--- src/rtl/inst_fetch_buffer.sv ---
// -----------------------------------------------------------------------------
// inst_fetch_buffer
//
// Instruction fetch front end for the openmips minimal SOPC. It sits between
// inst_rom and the IF/ID stage: it generates the fetch PC, requests words from
// inst_rom (read data arrives one cycle after the request), and parks every
// returned instruction together with its PC in a small FIFO. ID stalls and
// branch redirects therefore never lose or duplicate an instruction, and the
// unit sustains one instruction per cycle when ID is not stalling.
//
// Parameters
//   DEPTH     FIFO entries (power of 2, 2..4; the count port is 3 bits wide)
//   RESET_PC  first fetch address after reset
//
// Ports
//   clk              in   rising-edge clock
//   rst              in   asynchronous reset, active low (0 = reset)
//   rom_ce_o         out  inst_rom read enable, one request per high cycle
//   rom_addr_o       out  inst_rom byte address (registered fetch PC)
//   rom_data_i       in   inst_rom data, valid the cycle after rom_ce_o=1
//   stall_i          in   ID cannot accept the head entry this cycle
//   branch_flag_i    in   redirect fetch this cycle
//   branch_target_i  in   redirect address, sampled when branch_flag_i=1
//   if_valid_o       out  head entry valid
//   if_pc_o          out  head entry PC (0 when empty)
//   if_inst_o        out  head entry instruction (0 when empty)
//   fifo_count_o     out  entries currently held (0..DEPTH)
//
// Handshake: the head entry is offered whenever if_valid_o=1 and is consumed
// on the rising edge of any cycle in which if_valid_o=1 and stall_i=0 (and no
// branch is being taken); while stall_i=1 the head pc/inst stay stable.
// -----------------------------------------------------------------------------
module inst_fetch_buffer #(
  parameter int          DEPTH    = 4,
  parameter logic [31:0] RESET_PC = 32'h0000_0000
) (
  input  logic        clk,
  input  logic        rst,
  output logic        rom_ce_o,
  output logic [31:0] rom_addr_o,
  input  logic [31:0] rom_data_i,
  input  logic        stall_i,
  input  logic        branch_flag_i,
  input  logic [31:0] branch_target_i,
  output logic        if_valid_o,
  output logic [31:0] if_pc_o,
  output logic [31:0] if_inst_o,
  output logic [2:0]  fifo_count_o
);

  localparam int         PW      = (DEPTH > 1) ? $clog2(DEPTH) : 1;
  localparam logic [2:0] FULL_C  = 3'(DEPTH);
  localparam logic [3:0] DEPTH_C = 4'(DEPTH);

  // Fetch state
  logic        run_q, run_d;
  logic [31:0] fetch_pc_q, fetch_pc_d;
  logic        inflight_q, inflight_d;
  logic [31:0] req_pc_q, req_pc_d;       // PC of the request now in flight

  // FIFO state
  logic [2:0]    count_q, count_d;
  logic [PW-1:0] rd_ptr_q, rd_ptr_d;
  logic [PW-1:0] wr_ptr_q, wr_ptr_d;
  logic [31:0]   pc_mem_q   [DEPTH];
  logic [31:0]   pc_mem_d   [DEPTH];
  logic [31:0]   inst_mem_q [DEPTH];
  logic [31:0]   inst_mem_d [DEPTH];

  logic [3:0] occupancy;
  logic       push;
  logic       pop;

  // ---------------------------------------------------------------------------
  // Outputs and control strobes
  // ---------------------------------------------------------------------------
  always_comb begin
    // A new request is only allowed if every word already held or still on its
    // way from the ROM fits; a pop in the same cycle is deliberately not
    // credited, which keeps the issue decision independent of stall_i.
    occupancy  = {1'b0, count_q} + {3'b000, inflight_q};
    rom_ce_o   = run_q & ~branch_flag_i & (occupancy < DEPTH_C);
    rom_addr_o = fetch_pc_q;

    if_valid_o   = (count_q != 3'd0);
    if_pc_o      = if_valid_o ? pc_mem_q[rd_ptr_q]   : 32'h0;
    if_inst_o    = if_valid_o ? inst_mem_q[rd_ptr_q] : 32'h0;
    fifo_count_o = count_q;

    // A branch discards the word returning this cycle and overrides the pop.
    push = inflight_q & ~branch_flag_i;
    pop  = if_valid_o & ~stall_i & ~branch_flag_i;
  end

  // ---------------------------------------------------------------------------
  // Next-state logic
  // ---------------------------------------------------------------------------
  always_comb begin
    run_d      = 1'b1;
    fetch_pc_d = fetch_pc_q;
    req_pc_d   = req_pc_q;
    inflight_d = rom_ce_o;
    count_d    = count_q;
    rd_ptr_d   = rd_ptr_q;
    wr_ptr_d   = wr_ptr_q;
    pc_mem_d   = pc_mem_q;
    inst_mem_d = inst_mem_q;

    if (branch_flag_i) begin
      // Redirect: flush everything; rom_ce_o is already low so nothing is
      // left in flight after this edge.
      fetch_pc_d = branch_target_i;
      count_d    = 3'd0;
      rd_ptr_d   = '0;
      wr_ptr_d   = '0;
    end else begin
      if (rom_ce_o) begin
        fetch_pc_d = fetch_pc_q + 32'd4;
        req_pc_d   = fetch_pc_q;
      end

      if (push) begin
        pc_mem_d[wr_ptr_q]   = req_pc_q;
        inst_mem_d[wr_ptr_q] = rom_data_i;
        wr_ptr_d             = wr_ptr_q + PW'(1);
      end

      if (pop) begin
        rd_ptr_d = rd_ptr_q + PW'(1);
      end

      case ({push, pop})
        2'b10:   count_d = count_q + 3'd1;
        2'b01:   count_d = count_q - 3'd1;
        default: count_d = count_q;
      endcase
    end
  end

  // ---------------------------------------------------------------------------
  // State registers
  // ---------------------------------------------------------------------------
  always_ff @(posedge clk or negedge rst) begin
    if (!rst) begin
      run_q      <= 1'b0;
      fetch_pc_q <= RESET_PC;
      inflight_q <= 1'b0;
      req_pc_q   <= RESET_PC;
      count_q    <= 3'd0;
      rd_ptr_q   <= '0;
      wr_ptr_q   <= '0;
      pc_mem_q   <= '{default: 32'h0};
      inst_mem_q <= '{default: 32'h0};
    end else begin
      run_q      <= run_d;
      fetch_pc_q <= fetch_pc_d;
      inflight_q <= inflight_d;
      req_pc_q   <= req_pc_d;
      count_q    <= count_d;
      rd_ptr_q   <= rd_ptr_d;
      wr_ptr_q   <= wr_ptr_d;
      pc_mem_q   <= pc_mem_d;
      inst_mem_q <= inst_mem_d;
    end
  end

  // The issue rule guarantees a free slot for every returning word.
  a_no_push_when_full: assert property (@(posedge clk) disable iff (!rst)
    !(push && (count_q == FULL_C)));

endmodule

--- config.mk ---
export PLATFORM = asap7
export DESIGN_NAME = inst_fetch_buffer
export DESIGN_NICKNAME = d
export VERILOG_FILES = /design/src/rtl/inst_fetch_buffer.sv
export SDC_FILE = /design/constraint.sdc
export NUM_CORES = 1
export LEC_CHECK = 0
export BUFFER_PORTS_ARGS = -buffer_cell BUFx2_ASAP7_75t_R
export CAP_MARGIN = 20
export CELL_PAD_IN_SITES_DETAIL_PLACEMENT = 1
export CELL_PAD_IN_SITES_GLOBAL_PLACEMENT = 1
export CORE_MARGIN = 1.5
export CORE_UTILIZATION = 53
export CORNER = BC
export CTS_CLUSTER_SIZE = 20
export DETAILED_ROUTE_END_ITERATION = 7
export HOLD_SLACK_MARGIN = 6.0
export PLACE_DENSITY_LB_ADDON = 0.1
export SYNTH_ARGS = -nofsm -noshare
export SYNTH_HDL_FRONTEND = slang
export SYNTH_SLANG_ARGS = --single-unit
--- constraint.sdc ---
# times in ps, capacitances in fF
create_clock -name clk -period 370 [get_ports clk]
set_input_delay 74 -clock clk [delete_from_list [all_inputs] [get_ports clk]]
set_output_delay 74 -clock clk [all_outputs]
set_load 2 [all_outputs]
# == After elaboration in Yosys (flattened, before gate mapping) ==
# Cells that the tools add are included.
# totals
rom_bits,0
memories,0
regBits,329
ramBits,0
wordCells,64
latchBits,0
# op_classes
div,0
n_lt_le_gt_ge,4
n_mul,0
muxes,20
n_shift,0
n_bitwise,9
n_eq_ne,2
n_addsub,6
n_reduce_logical,8
# op_table
cell,n
$mux W32,9
$bwmux W128,2
$bmux W32 S2,2
$demux W32 S2,1
$add A32 B3 Y32 const B,1
$mux W2,4
$ge A3 B3 Y1 const B,2
$not A2 Y3,2
$pmux W3 S2,1
$reduce_bool A2 Y1,3
$reduce_bool A3 Y1,2
$and A1 B1 Y1,5
$add A2 B1 Y2 const B,2
$add A3 B1 Y4,1
$lt A4 B3 Y1 const B,1
$reduce_and A2 Y1,2
$add A3 B1 Y3 const B,1
$lt A3 B1 Y1 const B,1
$mux W3,1
$sub A3 B1 Y3 const B,1
$eq A2 B1 Y1 const B,1
$eq A2 B2 Y1 const B,1
$not A1 Y1,2
$logic_and A1 B1 Y1,1

# == Depth between registers and ports, before layout ==
# Gate-level depths: netlist (run 1).
# logic_depth
depth_word,6
depth_mapped,8
ltp_nobuf,6

# == Worst setup path after synthesis (run 1) ==
# No wires, ideal clock.
# synth_path
kind,input port to output port
startpoint,input port branch_flag_i
endpoint,output port rom_ce_o
path_stages,6
slack_ps,123.6
arrival_ps,172.4
path_cell_list,BUFx2 -> NOR2x1 -> NAND3x1 -> INVx2 -> BUFx3 -> BUFx3
# synth_via
elab_chain_cells,3
# synth_rtl
item,line,text
"start, declared",43,"input logic branch_flag_i,"
$not A1 Y1 (no source line),n/a,
$and A1 B1 Y1 (2 in a row),82,rom_ce_o = run_q & ~branch_flag_i & (occupancy < DEPTH_C);
"end, declared",39,"output logic rom_ce_o,"
# No other way between the ends.

# == Worst setup path after layout (run 1) ==
# layout_path
startpoint,register count_q[0] (netlist: fifo_count_o[0])
endpoint,output port if_pc_o[19]
# layout_via
elab_chain_cells,2
# layout_rtl
item,line,text
"start, declared",62,"logic [2:0] count_q, count_d;"
"start signal, assigned",159,count_q <= count_d;
$reduce_bool A3 Y1,85,if_valid_o = (count_q != 3'd0);
$mux W32,86,if_pc_o = if_valid_o ? pc_mem_q[rd_ptr_q] : 32'h0;
"end, declared",46,"output logic [31:0] if_pc_o,"
# No other way between the ends.

==> run metrics, run 1 <==
CP Cell Sequence=AND3x1 > INVx3 > BUFx6f > OA21x2 > BUFx2; Syn Area/Cell=0.144 um2; initial drt markers=423; Worst-path clk slew=13 ps; total negative setup slack=0 ps; dpl hpwl=3810 um; fin crit period=358 ps; DRC viols=0; clock root buffer=BUFx8; Critical Path AT=284 ps; GRT Resource Usage Total=11.0%; Pre-antenna DRT Iters=4; Worst Path Buf+Inv=3; CTS tree=done; CTS buffer count=20; design area=282 um2; Worst path max stage delay=63 ps; Via density=7.54; Slew HR=44.6%; Hold Path Class=in2async; register-to-register setup slack=102 ps; M2 Routed Length=2070 um; Routed Antenna Nets=0; DR WL/cell=2.46 um; RSZ-0062 raised after global routing=no; FF-to-FF End=rom_addr_o[7]; Worst Path Max Fanout=41; CTS max path bufs=3; Post-Syn Instances=1726; clock sinks=329; M3 WL=2980 um; Critical Path Source Type=register; Total Wirelength=5700 um; max layer used=M5; placed instance area=275 um2; share of post-route cells with drive strength above 1=32.4%; Crit. End Element=output pin; power density over the cells=12800 nW/um2; die height=24.7 um; port bufs=168; placer congestion estimate=0.553; critical path type=reg2out; Critical Path Start=fifo_count_o[0]; final worst path period share=96.7%; num rows=79; commonest cells after routing, fill and taps aside=330 x TIEHIx1, 329 x DFFASRHQNx1, 211 x NAND2x1; synthesis-to-finish area growth=13.3%; maxcap violations=0; Yosys warnings=1; initial core utilization=53.9%; core area=462 um2; first-pass GRT wire length=8880 um; Clock Skew=7.27 ps; die span in x=24.7 um; Crit path required time=296 ps; commonest non-fill, non-tap cell in the layout=TIEHIx1; Setup violations, final=0; vias in the first global route=16366; CTS H-tree depth=1; nets@finish=2222; Worst IR Drop VDD=7.58 mV; FF-to-FF path depth=6; M4 wire len=534 um; Clk Latency, worst-skew pair=70 ps; n_diodes=0; Slew @ Worst Pin=177 ps; RR Startpoint=fifo_count_o[0]; CP delay by family, top=buffers and inverters; Crit-path slowest cell=DFFASRHQNx1; die area=609 um2; Slew Viols, Final=0; LEAKAGE=148 nW; Hold Vio Cnt, Final=0; status=finished, final reports clean; GR Overflow Total=0; via count=17451; post-synthesis sequential area ratio=50.1%; mapped cell area=249 um2; Setup WS post-layout=12.1 ps; Achievable Freq=2790 MHz; I/O pin cnt=169; DP Worst Slack=76.1 ps; Yosys cell types=33; largest net degree at the start of global routing=122; register bit total from synthesis=329
-- cell type report --
type	count	area (um2)
clock buffer	23	6.44
clock inverter	1	0.350
fill	3377	180
inverter	175	7.70
multi-input combinational	1084	107
sequential	329	125
tap	158	4.61
tie	330	14.4
timing repair buffer	214	17.5
-- metal layers --
| layer | global-route usage (%) | vias up |
|---|---|---|
| M1 | - | 6238 |
| M2 | 25.5 | 10099 |
| M3 | 24.1 | 992 |
| M4 | 2.05 | 122 |
| M5 | 1.73 | 0 |
| M6 | 0 | 0 |
| M7 | 0 | - |
-- worst max path at each step --
stage / endpoint / slack (ps) / cells past startpoint
floorplan: rom_ce_o / 124 / 6
global placement: if_pc_o[22] / 81 / 5
detailed placement: if_pc_o[19] / 76 / 5
CTS: if_pc_o[19] / 11 / 5
global route: if_pc_o[19] / 1 / 5
finish: if_pc_o[19] / 12 / 5
-- sequential cells by signal, summed over array words and instances, names as in the netlist --
register      flops
inst_mem_q      128
run_q             1
inflight_q        1
rom_addr_o       32
fifo_count_o      3
req_pc_q         32
wr_ptr_q          2
rd_ptr_q          2
pc_mem_q        128
-- cells by family after synthesis --
| family | synth area share (%) |
|---|---|
| compound gates | 23.5 |
| flops | 50.1 |
| simple gates | 18.8 |
| other cells | 0.0176 |
| buf+inv | 7.24 |
| xor+xnor | 0.386 |
-- cell usage after synthesis, drive strengths merged --
master / count / area share [%]
NOR2: 79 / 2.8
OR3: 23 / 0.83
AND4: 4 / 0.16
NOR3: 6 / 0.39
AO21: 161 / 5.7
AO222: 2 / 0.14
OA21: 152 / 6.2
OA211: 129 / 6.0
TIEHI: 1 / 0.018
BUF: 137 / 4.2
AOI21: 80 / 3.7
INV: 175 / 3.1
AO22: 3 / 0.16
AOI211: 1 / 0.070
OAI21: 5 / 0.23
AND2: 152 / 5.3
DFFASRHQN: 329 / 50
OR5: 6 / 0.28
NAND3: 1 / 0.064
XNOR2: 4 / 0.26
AO221: 14 / 0.83
AO32: 9 / 0.42
XOR2: 2 / 0.13
OR4: 18 / 0.74
OR2: 7 / 0.27
NAND2: 211 / 7.4
AND3: 15 / 0.53
-- per-stage QoR --
| stage | instances | power, W | util, % | hold WS [ps] |
|---|---|---|---|---|
| final | 2314 | 0.00362 | 61.1 | 17.9 |
| after global routing | 2314 | 0.00373 | 61.1 | 15.4 |
| after CTS | 2308 | 0.00363 | 61.0 | 14.3 |
| after detailed placement | 2284 | 0.00269 | 59.5 | 39.9 |
| after global placement | 2284 | 0.00267 | 59.5 | 39.4 |
| after floorplan | 2055 | 0.00246 | - | 38.4 |
-- power by group --
group	total [W]	switching [W]	internal (W)
Combinational	0.00102	0.000494	0.000522
Sequential	0.00165	0.000203	0.00145
Clock	0.000954	0.000463	0.000491
Total	0.00362	0.00116	0.00246
-- worst register-to-register path, stage delays in order, from the launching register on --
cell	delay [ps]
DFFASRHQNx1	63
OR3x1	36
NAND3x2	18
BUFx3	65
NOR2x1	36
AO32x1	28
OR2x2	17
-- timing repair --
item	in CTS	in global routing
gates resized for setup	1	0
setup buffers	0	4
setup endpoints to repair	1	1
hold buffers	0	1
hold endpoints to repair	0	4
Power figures use the tool's default switching activity.
==> run 2, diff against run 1 <==
Settings changed: BUFFER_PORTS_ARGS -buffer_cell BUFx2_ASAP7_75t_R to not set, CORE_UTILIZATION 53 to 56, CTS_CLUSTER_DIAMETER set to 30, DONT_BUFFER_PORTS set to 1.
==> run 2 against run 1 <==
  * The flow now finishes with violations (setup timing)
  * Die area down 4.7%
  * Cell area down 3.3%
  * Global-route usage up 0.40 points
==> run metrics, run 2 (synthesis results as in run 1) <==
Pre-antenna DRT Iters=4; commonest non-fill, non-tap cell in the layout=TIEHIx1; FF-to-FF path depth=6; status=finished with violations; Setup violations, final=19; CTS tree=done; nets@finish=2124; Worst path max stage delay=58 ps; CP delay by family, top=flip-flops; DRC viols=0; RSZ-0062 raised after global routing=yes; Worst IR Drop VDD=4.65 mV; die span in x=24.1 um; Achievable Freq=2490 MHz; Worst Path Max Fanout=150; maxcap violations=0; CTS buffer count=20; Worst path depth=4; Total Wirelength=5670 um; Via density=7.71; core area=438 um2; Crit-path slowest cell=DFFASRHQNx1; GR Overflow Total=0; Critical Path Start=rd_ptr_q[0]; dpl hpwl=3610 um; Crit. End Element=output pin; synthesis-to-finish area growth=9.50%; FF+latch area=125 um2; first-pass GRT wire length=8660 um; WHS=6.78 ps; Largest regs=inst_mem_q (128), pc_mem_q (128); num rows=77; Setup WS post-layout=-32.0 ps; initial drt markers=444; die area=580 um2; placer congestion estimate=0.551; RR Startpoint=inflight_q; last element of the critical path=if_pc_o[30]; Hold Vio Cnt, Final=0; Slew Viols, Final=0; largest net degree at the start of global routing=252; n_diodes=0; Multi-input gate area=107 um2; filler instances=3157; Power, Total=0.00326 W; GRT Resource Usage Total=11.4%; I/O pin cnt=169; vias in the first global route=15544; Clk Latency, worst-skew pair=73 ps; Worst-path clk slew=17 ps; via count=17041; port bufs=0; commonest cells after routing, fill and taps aside=330 x TIEHIx1, 329 x DFFASRHQNx1, 206 x NAND2x1; CTS max path bufs=3; Routed Antenna Nets=0; clock root buffer=BUFx4; Worst Path Buf+Inv=1; DR WL/cell=2.56 um; final worst path period share=109%; critical path type=reg2out; die height=24.1 um; power density over the cells=11900 nW/um2; initial core utilization=56.9%; Crit path required time=296 ps; LEAKAGE=141 nW; share of post-route cells with drive strength above 1=29.4%; CP Cell Sequence=BUFx24 > NAND2x2 > OA211x2 > OA21x2; Critical Path AT=328 ps; Hold Path Class=in2async; Critical Path Source Type=register; Slew @ Worst Pin=310 ps; violated checks=setup timing; FF-to-FF End=rom_addr_o[7]; clock sinks=329; CTS H-tree depth=1; register-to-register setup slack=89 ps; Slew HR=3.16%; fin crit period=402 ps; Clock Skew=5.07 ps
[run 2: cell count changes in the layout (fill, tap and decap cells not counted), sizes merged]
cell	delta
BUF	-100
[run 2: metal layers]
metal / wire [um] / global-route usage [%] / vias to the layer above
M1: - / - / 6040
M2: 1990 / 26.1 / 9859
M3: 2930 / 24.4 / 1009
M4: 609 / 2.98 / 131
M5: 133 / 1.90 / 2
M6: 2 / 0 / 0
M7: 0 / 0 / -
[run 2: cell type report]
type                    instances  share of cell area (%)
flip-flops and latches        329                    45.7
multi-input cells            1084                    39.2
tie cells                     330                    5.29
repair buffers                116                    3.99
inverters                     175                    2.83
well taps                     154                    1.65
clock buffers                  21                    1.27
clock inverters                 1                   0.118
[run 2: how the worst min path moves through the flow]
stage,from,end
detailed placement,pc_mem_q[51],pc_mem_q[51]
floorplan,pc_mem_q[37],pc_mem_q[37]
global route,rom_data_i[11],inst_mem_q[75]
finish,rst,pc_mem_q[10]
global placement,pc_mem_q[42],pc_mem_q[42]
CTS,branch_target_i[12],rom_addr_o[12]
[run 2: where the power goes]
part,internal [W],switching [W]
Clock,0.000244,0.000410
Combinational,0.000475,0.000476
Sequential,0.00145,0.000204
[run 2: stage by stage]
stage | cells | util (%) | TNS [ps] | setup slack (ps) | instance area [um2]
final | 2210 | 62.3 | -509 | -32.0 | 273
after global routing | 2210 | 62.3 | -680 | -41.2 | 273
after CTS | 2170 | 61.4 | 0 | 4.13 | 269
after detailed placement | 2095 | 59.6 | 0 | 81.4 | 261
after global placement | 2095 | 59.6 | 0 | 91.6 | 261
after floorplan | 2055 | - | 0 | 124 | 264
[run 2: timing repair]
action | CTS | global route
hold buffers | 52 | 37
hold endpoints to repair | 194 | 48
endpoints found under the setup margin | 9 | 39
pin swaps | 0 | 4
setup buffers | 1 | 1
[run 2: worst register-to-register path, delay by kind of cell, from the launching register on]
kind / cells / stage delay (ps)
compound gates: 1 / 28
flops: 1 / 77
buf+inv: 1 / 56
simple gates: 4 / 115
